===== config.mk =====
export PLATFORM = ihp-sg13g2
export DESIGN_NAME = mips_cpu_muldiv
export DESIGN_NICKNAME = d
export VERILOG_FILES = /design/src/rtl/mips_cpu_muldiv_pkg.sv /design/src/rtl/mips_cpu_muldiv_step.sv /design/src/rtl/mips_cpu_muldiv.sv
export SDC_FILE = /design/constraint.sdc
export NUM_CORES = 1
export LEC_CHECK = 0
export ABC_AREA = 1
export ABC_CLOCK_PERIOD_IN_PS = 10000
export BUFFER_PORTS_ARGS = -buffer_cell sg13g2_buf_2
export CAP_MARGIN = 20
export CORE_UTILIZATION = 65
export DETAILED_ROUTE_END_ITERATION = 16
export GPL_ROUTABILITY_DRIVEN = 0
export GPL_TIMING_DRIVEN = 1
export PLACE_DENSITY = 0.89
export SETUP_SLACK_MARGIN = 0.2
export SLEW_MARGIN = 40
export SYNTH_ARGS = -nofsm -noshare
export SYNTH_HDL_FRONTEND = slang
export SYNTH_SLANG_ARGS = --single-unit

===== constraint.sdc =====
create_clock -name clk -period 10 [get_ports clk]
set_input_delay 2.5 -clock clk [delete_from_list [all_inputs] [get_ports clk]]
set_output_delay 2.5 -clock clk [all_outputs]
set_load 0.02 [all_outputs]

===== src/rtl/mips_cpu_muldiv_pkg.sv =====
// Shared types for the iterative multiply/divide unit: opcode and FSM state.
package mips_cpu_muldiv_pkg;

  // Codes 6 and 7 are unused and act as no-ops.
  typedef enum logic [2:0] {
    MD_MULT  = 3'd0,
    MD_MULTU = 3'd1,
    MD_DIV   = 3'd2,
    MD_DIVU  = 3'd3,
    MD_MTHI  = 3'd4,
    MD_MTLO  = 3'd5
  } muldiv_op_t;

  typedef enum logic [1:0] {
    IDLE = 2'd0,
    MUL  = 2'd1,
    DIV  = 2'd2,
    FIX  = 2'd3
  } md_state_t;

endpackage


===== src/rtl/mips_cpu_muldiv_step.sv =====
// One combinational iteration of the unsigned core.
//   Mul: acc = {upper, multiplier}; add the multiplicand to the upper half when
//        the multiplier LSB is set, then shift the whole accumulator right.
//   Div: acc = {remainder, dividend/quotient}; shift left, trial-subtract the
//        divisor, keep the old value (restore) when it does not fit, and shift
//        the quotient bit into the bottom.
module mips_cpu_muldiv_step #(
  parameter int WIDTH = 32
) (
  input  logic               div_mode,
  input  logic [2*WIDTH-1:0] acc_i,
  input  logic [WIDTH-1:0]   opnd_i,
  output logic [2*WIDTH-1:0] acc_o
);

  logic [WIDTH:0]   mul_sum;
  logic [WIDTH:0]   trial;
  logic [WIDTH-1:0] rem_sub;
  logic             fits;

  // Compute both step flavours and select the one for the current operation.
  always_comb begin
    // Carry out of the add lands in the top bit after the right shift.
    mul_sum = {1'b0, acc_i[2*WIDTH-1:WIDTH]} + (acc_i[0] ? {1'b0, opnd_i} : '0);
    // Remainder shifted left with the next dividend bit appended.
    trial   = {acc_i[2*WIDTH-1:WIDTH], acc_i[WIDTH-1]};
    fits    = (trial >= {1'b0, opnd_i});
    // The true difference is below the divisor, so WIDTH bits are enough.
    rem_sub = trial[WIDTH-1:0] - opnd_i;
    if (div_mode) begin
      if (fits) acc_o = {rem_sub, acc_i[WIDTH-2:0], 1'b1};
      else      acc_o = {trial[WIDTH-1:0], acc_i[WIDTH-2:0], 1'b0};
    end else begin
      acc_o = {mul_sum, acc_i[WIDTH-1:1]};
    end
  end

endmodule


===== src/rtl/mips_cpu_muldiv.sv =====
// Iterative MULT/MULTU/DIV/DIVU unit with architectural HI/LO registers.
// Signed operations run on magnitudes; the sign fix-up happens in FIX.
module mips_cpu_muldiv
  import mips_cpu_muldiv_pkg::*;
#(
  parameter int WIDTH = 32  // even, at least 4
) (
  input  logic             clk,
  input  logic             reset,
  input  logic             start,
  input  muldiv_op_t       op,
  input  logic [WIDTH-1:0] a,
  input  logic [WIDTH-1:0] b,
  output logic             busy,
  output logic             done,
  output logic [WIDTH-1:0] hi,
  output logic [WIDTH-1:0] lo
);

  localparam int            CW        = $clog2(WIDTH);
  localparam logic [CW-1:0] LAST_STEP = CW'(WIDTH - 1);

  md_state_t          state_q, state_d;
  logic [CW-1:0]      cnt_q, cnt_d;
  logic [2*WIDTH-1:0] acc_q, acc_d, step_acc, prod;
  logic [WIDTH-1:0]   opnd_q, opnd_d;
  logic [WIDTH-1:0]   a_raw_q, a_raw_d;
  logic [WIDTH-1:0]   hi_q, hi_d, lo_q, lo_d;
  logic               neg_res_q, neg_res_d;
  logic               neg_rem_q, neg_rem_d;
  logic               div0_q, div0_d;
  logic               is_div_q, is_div_d;
  logic               done_q, done_d;

  logic               accept, signed_op, a_neg, b_neg, last_step;
  logic [WIDTH-1:0]   a_mag, b_mag, quot, rem;

  assign accept    = (state_q == IDLE) && start;
  assign signed_op = (op == MD_MULT) || (op == MD_DIV);
  assign a_neg     = signed_op && a[WIDTH-1];
  assign b_neg     = signed_op && b[WIDTH-1];
  // The most-negative value maps onto itself, which is its correct unsigned magnitude.
  assign a_mag     = a_neg ? -a : a;
  assign b_mag     = b_neg ? -b : b;
  assign last_step = (cnt_q == LAST_STEP);

  // Signed results: product/quotient flip when signs differ, remainder follows the dividend.
  assign prod = neg_res_q ? -acc_q : acc_q;
  assign quot = neg_res_q ? -acc_q[WIDTH-1:0] : acc_q[WIDTH-1:0];
  assign rem  = neg_rem_q ? -acc_q[2*WIDTH-1:WIDTH] : acc_q[2*WIDTH-1:WIDTH];

  mips_cpu_muldiv_step #(.WIDTH(WIDTH)) u_step (
    .div_mode (is_div_q),
    .acc_i    (acc_q),
    .opnd_i   (opnd_q),
    .acc_o    (step_acc)
  );

  // FSM next state: IDLE -> MUL/DIV on an accepted arithmetic op, WIDTH steps, then FIX.
  always_comb begin
    // NOTE: every combinational output is given a default before any branch so no latch is inferred.
    state_d = state_q;
    case (state_q)
      IDLE: begin
        if (start) begin
          if (op == MD_MULT || op == MD_MULTU)    state_d = MUL;
          else if (op == MD_DIV || op == MD_DIVU) state_d = DIV;
        end
      end
      MUL, DIV: if (last_step) state_d = FIX;
      FIX:      state_d = IDLE;
      default:  state_d = IDLE;
    endcase
  end

  // Datapath next state: operand latch on accept, one core step per cycle, result write in FIX.
  always_comb begin
    cnt_d     = cnt_q;
    acc_d     = acc_q;
    opnd_d    = opnd_q;
    a_raw_d   = a_raw_q;
    neg_res_d = neg_res_q;
    neg_rem_d = neg_rem_q;
    div0_d    = div0_q;
    is_div_d  = is_div_q;
    hi_d      = hi_q;
    lo_d      = lo_q;
    done_d    = 1'b0;

    if (accept) begin
      case (op)
        MD_MULT, MD_MULTU: begin
          cnt_d     = '0;
          acc_d     = {{WIDTH{1'b0}}, b_mag};
          opnd_d    = a_mag;
          neg_res_d = a_neg ^ b_neg;
          neg_rem_d = 1'b0;
          div0_d    = 1'b0;
          is_div_d  = 1'b0;
        end
        MD_DIV, MD_DIVU: begin
          cnt_d     = '0;
          acc_d     = {{WIDTH{1'b0}}, a_mag};
          opnd_d    = b_mag;
          a_raw_d   = a;
          neg_res_d = a_neg ^ b_neg;
          neg_rem_d = a_neg;
          div0_d    = (b == '0);
          is_div_d  = 1'b1;
        end
        MD_MTHI: hi_d = a;
        MD_MTLO: lo_d = a;
        default: ;
      endcase
    end else if (state_q == MUL || state_q == DIV) begin
      acc_d = step_acc;
      cnt_d = cnt_q + CW'(1);
    end else if (state_q == FIX) begin
      done_d = 1'b1;
      if (!is_div_q) begin
        {hi_d, lo_d} = prod;
      end else if (div0_q) begin
        // Divide by zero bypasses sign correction entirely.
        lo_d = '1;
        hi_d = a_raw_q;
      end else begin
        lo_d = quot;
        hi_d = rem;
      end
    end
  end

  // FSM state register; reset aborts any operation in flight.
  always_ff @(posedge clk or posedge reset) begin
    // NOTE: sequential state uses non-blocking (<=) so every register sees pre-edge values.
    if (reset) state_q <= IDLE;
    else       state_q <= state_d;
  end

  // Datapath and HI/LO registers; reset discards any partial result.
  always_ff @(posedge clk or posedge reset) begin
    if (reset) begin
      cnt_q     <= '0;
      acc_q     <= '0;
      opnd_q    <= '0;
      a_raw_q   <= '0;
      neg_res_q <= 1'b0;
      neg_rem_q <= 1'b0;
      div0_q    <= 1'b0;
      is_div_q  <= 1'b0;
      hi_q      <= '0;
      lo_q      <= '0;
      done_q    <= 1'b0;
    end else begin
      cnt_q     <= cnt_d;
      acc_q     <= acc_d;
      opnd_q    <= opnd_d;
      a_raw_q   <= a_raw_d;
      neg_res_q <= neg_res_d;
      neg_rem_q <= neg_rem_d;
      div0_q    <= div0_d;
      is_div_q  <= is_div_d;
      hi_q      <= hi_d;
      lo_q      <= lo_d;
      done_q    <= done_d;
    end
  end

  // FIX is still part of the operation, so busy covers it; done follows one edge later.
  assign busy = (state_q != IDLE);
  assign done = done_q;
  assign hi   = hi_q;
  assign lo   = lo_q;

endmodule


==> metrics.md, run 1 <==
| Metric | Value |
|---|---|
| Status | completed |
| Setup CP Type | input pin to register |
| Fillers | 2,132 |
| Worst r2r dst | hi[11] |
| Fin. Hold Viols | 0 |
| Worst Reg-to-Reg Cells | 38 |
| TritonCTS Buffers | 31 |
| Via count | 19,200 |
| Max Cap Viol | 0 |
| # nets final | 2,841 |
| Syn Area/Cell | 11.8 µm² |
| 1st-iter DRT viols | 2,048 |
| WP buf/inv | 14 |
| DR pass1 iterations | 5 |
| Share of cells above drive strength 1 | 0.0823 |
| Worst setup EP type | register |
| Primary FF master, synth | dfrbpq_1 |
| Crit path max fanout | 4 |
| Commonest cells post-synth | nand2_1, o21ai_1, inv_1 |
| Post-route ant nets | 0 |
| Clock Latency Late Sink | 310 ps |
| # Post-CTS Setup Buffers | 0 |
| Final Setup Violations | 0 |
| Worst R2R Start | acc_q[0] |
| Pleak | 0.991 µW |
| Hold Path Stages | 2 |
| Area contributors post-synth | dfrbpq_1, o21ai_1, nand2_1 |
| I/O Buffers | 135 |
| CTS Buffer Depth | 3 |
| Synthesized area | 30,400 µm² |
| Total grt overflow | 0 |
| Setup TNS Final | 0 ps |
| CP max stage delay | 160 ps |
| Cell area after layout | 33,000 µm² |
| CTS tree | built |
| GRT Total Usage | 0.161 |
| Most frequent cell after synthesis | nand2_1 |
| Worst Tran Pin Value | 441 ps |
| Die height | 251 µm |
| Setup crit start | b[0] |
| RSZ-0062 raised after global routing | no |
| Syn_nets | 2,654 |
| Top cell type's share of synthesized area | 0.329 |
| Register area share after synthesis | 0.329 |
| FMAX | 173 MHz |
| Wirelength per Cell | 28.2 µm |
| Vias per cell | 6.92 |
| Vias in the first global route | 17,600 |
| R2r setup slk | 5580 ps |
| Die W | 251 µm |
| Num rows | 56 |
| Final wirelength | 78,200 µm |
| Hold EP | cnt_q[3] |
| Post_cts resized | 0 |
| Worst slew margin | 0.824 |
| I/O pin cnt | 136 |
| Yosys reg bits | 204 |
| Pwr per Cell Area | 159 nW/µm² |
| Syn. warnings | 1 |
| Crit path DAT | 5950 ps |
| P&R area growth vs syn | 8.52% |
| Worst vdd ir | 2.98 mV |
| First-pass GRT wire length | 121,000 µm |
| Req. time, crit path | 10,170 ps |
| Cts-stage hold buffer count | 0 |
| Leading area contributor after synthesis | dfrbpq_1 |
| Dpl cell area | 31,600 µm² |
| Startpoint Class | input pin |
| Starting Density | 0.666 |
| Post-detail-place hpwl | 62,900 µm |
| Clock Skew | 8.57 ps |
| H-tree Lvls | 2 |
| Slew Limit Fails | 0 |
| Well tap count | 0 |
| Die footprint | 63,100 µm² |
| Crit path max-delay cell type | or3_1 |
| Clock sinks | 204 |
| Mapped Cells | 2,584 |
| Tcrit/Tclk final | 0.578 |
| Cell mode on critical path | nor2_1 |
| N_diodes | 0 |
| Worst Min Path Start | cnt_q[3] |
| Initial antenna violation count | 0 |
| Pins over their fanout limit | 0 |
| CTS root buf | buf_8 |
| CP delay by family, top | simple AND/OR/NAND/NOR gates |
| Largest net degree at the start of global routing | 9 |
| Post-synthesis cell type count | 34 |
| DRC violations left | 0 |
| Core footprint | 45,600 µm² |
| Class of the worst hold path | register to register |
| Post-layout min period | 5780 ps |
| Worst-path clk slew | 30 ps |
-- cells by family after synthesis --
family	after synthesis	synth area share
buffers and inverters	517	0.112
and+or+nand+nor	1023	0.275
xor gates and xnor gates	103	0.0492
AOI/OAI and AO/OA	736	0.235
muxes	1	0.000597
DFF	204	0.329
-- sequential cells by signal, indices dropped and copies added, names as in the netlist --
register	cells
acc_q	64
a_raw_q	32
hi	32
lo	32
opnd_q	32
cnt_q	5
state_q	2
div0_q	1
done	1
is_div_q	1
neg_rem_q	1
neg_res_q	1
-- cell usage in the layout, fill, tap and decap left out, drive strengths merged, types with 21 or more instances in the layout --
| cell type | count |
|---|---|
| a221oi | 21 |
| a22oi | 92 |
| nand3b | 30 |
| xor2 | 21 |
| o21ai | 326 |
| nor2 | 270 |
| inv | 314 |
| nor3 | 65 |
| nand3 | 159 |
| buf | 391 |
| a21oi | 266 |
| nor2b | 55 |
| nand2 | 396 |
| nand2b | 28 |
| a21o | 31 |
| xnor2 | 82 |
| dfrbpq | 204 |
-- tightest hold or removal path: stages, from the launching register on --
cell and delay, ps:
dfrbpq_1 180, a21oi_1 40, nor2_1 30
-- per-stage QoR --
stage                     std cells  total power, µW  setup WS [ps]  hold slack, ps   util
after floorplan                2584             3760           3830             262      -
after global placement         2738             4360           4320             273  0.692
after detailed placement       2738             4470           4150             274  0.692
after CTS                      2772             5180           4410             281  0.723
after global routing           2772             5580           3820             290  0.723
final                          2772             5260           4220             284  0.723
-- power breakdown --
group          internal, µW  switching (µW)  total, µW
clock                   442             245        687
combinational           944            1730       2670
sequential             1680             215       1900
total                  3070            2190       5260
-- worst max-delay path by stage --
stage	to	slack [ps]	depth (start not counted)
detailed placement	opnd_q[29]	4150	43
finish	opnd_q[29]	4220	43
global route	opnd_q[29]	3820	43
CTS	opnd_q[29]	4410	43
floorplan	a_raw_q[0]	3830	1
global placement	acc_q[31]	4320	43
-- final cells by class --
| class | count | area, µm² | area share |
|---|---|---|---|
| inverter | 313 | 1740 | 0.0527 |
| sequential | 204 | 9990 | 0.303 |
| multi-input combinational | 1863 | 17000 | 0.516 |
| clock buffer | 33 | 1390 | 0.0421 |
| timing repair buffer | 358 | 2840 | 0.0862 |
| clock inverter | 1 | 10.9 | 0.000330 |
-- metal layers --
metal   track usage  wire length (µm)  up-vias
Metal3        0.250             33900     1498
Metal5      0.00233               630        -
Metal1            -                 -     9041
Metal4       0.0182              9520       50
Metal2        0.388             34200     8585
Note: power is estimated with default switching activity, not from simulation.
==> inputs of run 2 (changes only) <==
Settings changed: ABC_AREA 1 to 0, ABC_CLOCK_PERIOD_IN_PS 10000 to 5200, CORE_UTILIZATION 65 to 57, PLACE_DENSITY 0.89 to 0.82.
Clock period 10 ns to 5.2 ns, I/O delays scaled along.
==> run 2 against run 1 <==
- final area increased by 6.3%
- via count rose by 3.1%
- clock-buffer cell count unchanged
- critical endpoint is now acc_q[36]
- register-to-register slack got worse by 3900 ps
- synthesized cell count is 1.7% higher
- clock skew grew 2.1 ps
- worst setup slack lost 2500 ps
- critical path depth shrank 28
- flip-flop and latch count stayed put
- largest cell class unchanged
- largest power group unchanged
- area after synthesis grew 13%
==> metrics.md, run 2 <==
| Metric | Value |
|---|---|
| Vias in the first global route | 18,300 (+4.2%) |
| Total grt overflow | 0 (unchanged) |
| Post-layout min period | 3520 ps |
| Tcrit/Tclk final | 0.677 |
| Worst hold slack | 289 ps (+5.18 ps) |
| CTS tree | built |
| Die W | 280 µm (+11%) |
| Share of cells above drive strength 1 | 0.0769 (-0.00533) |
| Most frequent cell after synthesis | o21ai_1 |
| FMAX | 284 MHz |
| Crit path DAT | 3700 ps (-2250 ps) |
| WP buf/inv | 3 (-11) |
| # Post-CTS Setup Buffers | 0 (unchanged) |
| Setup TNS Final | 0 ps (unchanged) |
| I/O Buffers | 135 (unchanged) |
| Worst Tran Pin Value | 468 ps (+27.1 ps) |
| Die height | 280 µm (+11%) |
| First-pass GRT wire length | 129,000 µm (+6.7%) |
| Cts-stage hold buffer count | 0 (unchanged) |
| Max reg flops | 64 (unchanged) |
| Top cell type's share of synthesized area | 0.292 (-0.0368) |
| Area contributors post-synth | dfrbpq_1, o21ai_1, buf_1 |
| Hold EP | a_raw_q[29] |
| Final wirelength | 84,400 µm (+7.9%) |
| RSZ-0062 raised after global routing | no |
| Syn_nets | 2,699 (+1.7%) |
| Via count | 19,800 (+3.1%) |
| Initial antenna violation count | 0 (unchanged) |
| CP delay by family, top | compound AO/OA/AOI/OAI gates |
| Register area share after synthesis | 0.292 (-0.0368) |
| Startpoint Class | register |
| Critical-path cell list | buf_1 > nand2b_1 > a21oi_1 > a21o_1 > a221oi_1 > nor4_2 > a221oi_1 > o21ai_1 > nand4_1 > nand3_1 > buf_1 > buf_1 > nor3_2 > xnor2_1 > o21ai_1 |
| TritonCTS Buffers | 31 (unchanged) |
| Die footprint | 78,400 µm² (+24%) |
| DR pass1 iterations | 5 (unchanged) |
| Setup CP Type | register to register |
| Pwr per Cell Area | 289 nW/µm² (+81%) |
| Syn. warnings | 1 (unchanged) |
| Worst r2r dst | acc_q[36] |
| CP max stage delay | 440 ps (+280 ps) |
| Worst Min Path Start | a_raw_q[29] |
| Commonest cells post-synth | o21ai_1, buf_1, nand2_1 |
| R2r setup slk | 1680 ps (-3900 ps) |
| Synthesized area | 34,200 µm² (+13%) |
| Syn Area/Cell | 13.0 µm² (+11%) |
| Post-route ant nets | 0 (unchanged) |
| N_diodes | 0 (unchanged) |
| Well tap count | 0 (unchanged) |
| H-tree Lvls | 2 (unchanged) |
| Worst vdd ir | 6.39 mV (+110%) |
| Commonest non-fill, non-tap cell in the layout | o21ai_1 |
| Slew Limit Fails | 0 (unchanged) |
| Fin. Hold Viols | 0 (unchanged) |
| Worst setup EP type | register |
| Num rows | 64 (+14%) |
| Worst Reg-to-Reg Cells | 15 (-61%) |
| CTS root buf | buf_8 |
| Pleak | 1.70 µW (+71%) |
| Largest net degree at the start of global routing | 9 (unchanged) |
| Req. time, crit path | 5380 ps (-4790 ps) |
| Pins over their fanout limit | 0 (unchanged) |
| Mapped Cells | 2,629 (+1.7%) |
| Primary FF master, synth | dfrbpq_1 |
| Vias per cell | 7.34 (+6.2%) |
| Register with the highest flop count | acc_q |
| Core footprint | 59,100 µm² (+30%) |
| Highest-count cells in the layout ignoring fill and taps | o21ai_1, buf_1, nand2_1 |
| Dpl cell area | 33,700 µm² (+6.6%) |
| Max Cap Viol | 0 (unchanged) |
| CTS Buffer Depth | 3 (unchanged) |
| Clock Latency Late Sink | 310 ps (about the same) |
| Cell mode on critical path | buf_1 |
| DRC violations left | 0 (unchanged) |
| Wirelength per Cell | 31.4 µm (+11%) |
| Post-synthesis cell type count | 42 (+24%) |
| Cell area after layout | 35,100 µm² (+6.3%) |
| Clock Skew | 10.7 ps (+2.11 ps) |
| Starting Density | 0.579 (-0.0872) |
| Clock sinks | 204 (unchanged) |
| Hold Path Stages | 2 (unchanged) |
| Post-detail-place hpwl | 68,100 µm (+8.2%) |
| Yosys reg bits | 204 (unchanged) |
| Worst R2R Start | acc_q[37] |
| Class of the worst hold path | register to register |
| Tot Pwr | 10,100 µW (+93%) |
| Status | completed |
| Crit path max-delay cell type | a221oi_1 |
| P&R area growth vs syn | 2.44% |
| Worst-path clk slew | 30 ps (about the same) |
| 1st-iter DRT viols | 2,053 (+0.24%) |
| Final Setup Violations | 0 (unchanged) |
| GRT Total Usage | 0.138 (-0.0233) |
| # nets final | 2,760 (-2.9%) |
| Crit path max fanout | 8 (+4) |
| Post_cts resized | 0 (unchanged) |
| I/O pin cnt | 136 (unchanged) |
| Leading area contributor after synthesis | dfrbpq_1 |
| Worst slew margin | 0.813 (-0.0108) |
==> run 2: worst register-to-register path, stage delays in order (launching register included) <==
cell	delay, ps
dfrbpq_1	260
buf_1	200
nand2b_1	150
a21oi_1	120
a21o_1	170
a221oi_1	370
nor4_2	160
a221oi_1	440
o21ai_1	250
nand4_1	150
nand3_1	300
buf_1	260
buf_1	260
nor3_2	140
xnor2_1	100
o21ai_1	60
==> run 2: cell families (layout without fill, tap and decap cells) <==
logic type             after synthesis  in the layout  share of synthesized area
AO/OA/AOI/OAI                      717            717                      0.206
multiplexers                        88             88                     0.0467
XOR/XNOR                           213            213                     0.0903
buffers and inverters              450            512                      0.121
AND/OR/NAND/NOR                    957            957                      0.244
flip-flops                         204            204                      0.292
==> run 2: report_power, final <==
group / internal, µW / switching (µW)
Clock: 849 / 482
Combinational: 1980 / 3150
Sequential: 3140 / 527
Total: 5970 / 4160
==> run 2: worst max path at each step <==
stage	from	to	slack, ps	depth (start not counted)
after floorplan	reset	a_raw_q[0]	230	1
after global placement	b[0]	acc_q[30]	1600	13
after detailed placement	a[1]	acc_q[30]	1530	13
after CTS	acc_q[37]	acc_q[36]	1730	15
after global routing	acc_q[37]	acc_q[34]	1360	15
final	acc_q[37]	acc_q[36]	1680	15
==> run 2: cell type report <==
type                    instances  area, µm²
flip-flops and latches        204       9990
clock inverters                 1       10.9
fillers                      3190      24000
repair buffers                401       3160
multi-input cells            1975      20100
inverters                      77        426
clock buffers                  33       1390
==> run 2: through the flow <==
| stage | util | instances | setup WS (ps) |
|---|---|---|---|
| 5_1_grt | 0.593 | 2691 | 1360 |
| 6_report | 0.593 | 2691 | 1680 |
| 3_3_place_gp | 0.570 | 2657 | 1600 |
| 3_5_place_dp | 0.570 | 2657 | 1530 |
| 4_1_cts | 0.593 | 2691 | 1730 |
| 2_1_floorplan | - | 2629 | 235 |
==> run 2: per-layer routing <==
metal,up-vias,GRT usage,routed length (µm)
Metal1,9156,-,-
Metal2,9156,0.334,37900
Metal5,-,0,352
Metal3,1398,0.216,36900
Metal4,55,0.0140,9250
==> inputs of run 3 (changes only) <==
Settings changed: ABC_CLOCK_PERIOD_IN_PS 5200 to 3000.
Clock period 5.2 ns to 3 ns, I/O delays scaled along.
==> run 3 against run 2 <==
- final area grew 1.5%
- critical path type unchanged
- global-route usage increased by 0.28 points
- maximum frequency grew 29%
- flip-flop and latch count unchanged
- sequential power increased by 73%
- utilization is 0.88 points higher
- sequential share of layout area shrank 0.41 points
- clock skew up 2.5 ps
- worst setup slack got worse by 1400 ps
- critical endpoint is now acc_q[37]
- first-iteration DRC count grew 0.68%
- power rose by 76%
- clock power increased by 75%
==> metrics.md, run 3 (synthesis results as in run 2) <==
| Metric | Value |
|---|---|
| Starting Density | 0.579 (unchanged) |
| Clock sinks | 204 (unchanged) |
| Class of the worst hold path | register to register |
| TritonCTS Buffers | 31 (unchanged) |
| I/O pin cnt | 136 (unchanged) |
| Worst vdd ir | 11.4 mV (+78%) |
| DR WL Metal4 | 9500 µm (+2.7%) |
| CTS tree | built |
| FMAX | 365 MHz (+29%) |
| Crit path max fanout | 8 (unchanged) |
| Pwr per Cell Area | 502 nW/µm² (+74%) |
| Via count | 19,900 (+0.90%) |
| N_diodes | 0 (unchanged) |
| Post-Layout Cell Count | 2,746 (+2.0%) |
| Status | completed |
| Die W | 280 µm (unchanged) |
| Well tap count | 0 (unchanged) |
| Startpoint Class | register |
| DRC violations left | 0 (unchanged) |
| I/O Buffers | 135 (unchanged) |
| Area occupied by multi-input gates | 20,100 µm² (about the same) |
| Share of cells above drive strength 1 | 0.0863 (+0.00938) |
| Total area of sequential cells | 10000 µm² (about the same) |
| Req. time, crit path | 3180 ps (-2200 ps) |
| CTS Buffer Depth | 3 (unchanged) |
| Placed Cells incl. Taps | 2,696 (+1.5%) |
| Worst Tran Pin Value | 615 ps (+147 ps) |
| Dpl cell area | 34,000 µm² (+1.1%) |
| Wirelength per Cell | 31.3 µm (about the same) |
| Tcrit/Tclk final | 0.913 (+0.236) |
| Fillers | 3,149 (-1.3%) |
| Slew Limit Fails | 0 (unchanged) |
| Post-detail-place hpwl | 69,200 µm (+1.6%) |
| Final core occ | 0.602 (+0.00881) |
| Register with the highest flop count | acc_q |
| Post-layout min period | 2740 ps (-781 ps) |
| Commonest non-fill, non-tap cell in the layout | o21ai_1 |
| Pleak | 1.67 µW (-1.3%) |
| GRT Total Usage | 0.141 (+0.00281) |
| Worst setup EP type | register |
| Clock Skew | 13.2 ps (+2.51 ps) |
| Pins over their fanout limit | 0 (unchanged) |
| Cell area after layout | 35,600 µm² (+1.5%) |
| P&R area growth vs syn | 3.97% |
| Wire length on Metal2 | 38,900 µm (+2.6%) |
| 1st-iter DRT viols | 2,067 (+0.68%) |
| Num rows | 64 (unchanged) |
| Initial antenna violation count | 0 (unchanged) |
| Die footprint | 78,400 µm² (unchanged) |
| Worst Min Path Start | hi[29] |
| H-tree Lvls | 2 (unchanged) |
| Vias in the first global route | 18,600 (+1.4%) |
| CTS root buf | buf_8 |
| Max reg flops | 64 (unchanged) |
| Worst-path clk slew | 30 ps (about the same) |
| Setup crit start | acc_q[44] |
| Crit path DAT | 2920 ps (-780 ps) |
| Final Setup Violations | 0 (unchanged) |
| Die height | 280 µm (unchanged) |
| Worst slew margin | 0.755 (-0.0585) |
| Post-route ant nets | 0 (unchanged) |
| Core footprint | 59,100 µm² (unchanged) |
| Worst R2R Start | acc_q[44] |
| DR pass1 iterations | 5 (unchanged) |
| Final wirelength | 86,000 µm (+2.0%) |
| Worst hold slack | 283 ps (-6.25 ps) |
| Cts-stage hold buffer count | 0 (unchanged) |
| # nets final | 2,815 (+2.0%) |
| RSZ-0062 raised after global routing | yes |
| Clock Latency Late Sink | 320 ps (about the same) |
| Setup TNS Final | 0 ps (unchanged) |
| Highest-count cells in the layout ignoring fill and taps | o21ai_1, buf_1, nand2_1 |
| Metal3 WL post-DR | 37,400 µm (+1.3%) |
| Fin. Hold Viols | 0 (unchanged) |
| Total grt overflow | 0 (unchanged) |
| Vias per cell | 7.26 (-1.1%) |
| First-pass GRT wire length | 131,000 µm (+1.8%) |
| Setup CP Type | register to register |
| Largest net degree at the start of global routing | 9 (unchanged) |
| Max Cap Viol | 0 (unchanged) |
## run 3: changes by cell type in the layout (fill, tap and decap cells not counted), sizes merged
cell  before  now
buf      434  489
## run 3: per-stage QoR
| stage | worst slack, ps | power (µW) |
|---|---|---|
| floorplan | 287 | 13400 |
| global placement | 67.5 | 14800 |
| detailed placement | 14.9 | 15200 |
| CTS | 300 | 17500 |
| global route | 133 | 18800 |
| finish | 260 | 17900 |
## run 3: metal layers
layer,up-vias,share of wire,global-route usage
Metal4,48,0.11,0.0138
Metal2,9187,0.45,0.343
Metal3,1415,0.43,0.219
Metal5,-,0.0032,0
Metal1,9293,-,-
## run 3: worst paths after layout
path,endpoint,slack [ps],cells past startpoint
hold reg to reg,hi[29],280,2
hold / removal,hi[29],280,2
max in group asynchronous,a_raw_q[24],1490,5
min in group asynchronous,lo[27],750,2
setup / recovery,acc_q[37],260,16
setup reg to reg,acc_q[37],260,16
## run 3: cell type report
| cell class | count | share of cell area |
|---|---|---|
| multi-input cells | 1975 | 0.565 |
| flip-flops and latches | 204 | 0.281 |
| repair buffers | 456 | 0.103 |
| inverters | 77 | 0.0120 |
| clock buffers | 33 | 0.0390 |
| clock inverters | 1 | 0.000306 |
## run 3: repair_timing
action,CTS,global route
gates resized for setup,0,6
setup endpoints to repair,0,42
setup buffers,0,16
hold endpoints to repair,0,0
## run 3: power by group
group	internal (µW)	switching (µW)	total [µW]
Sequential	5440	905	6340
Combinational	3610	5590	9200
Clock	1470	852	2330
## run 3: critical path, stage by stage (launching register included)
cell and delay [ps]:
dfrbpq_1 270, buf_1 190, nand2b_1 140, a221oi_1 250, nor2_1 130, nor4_2 250
a221oi_1 140, buf_2 120, o21ai_1 110, nand4_1 240, buf_1 140, and3_1 120
buf_2 150, buf_1 100, and2_1 70, xnor2_1 90, o21ai_1 80
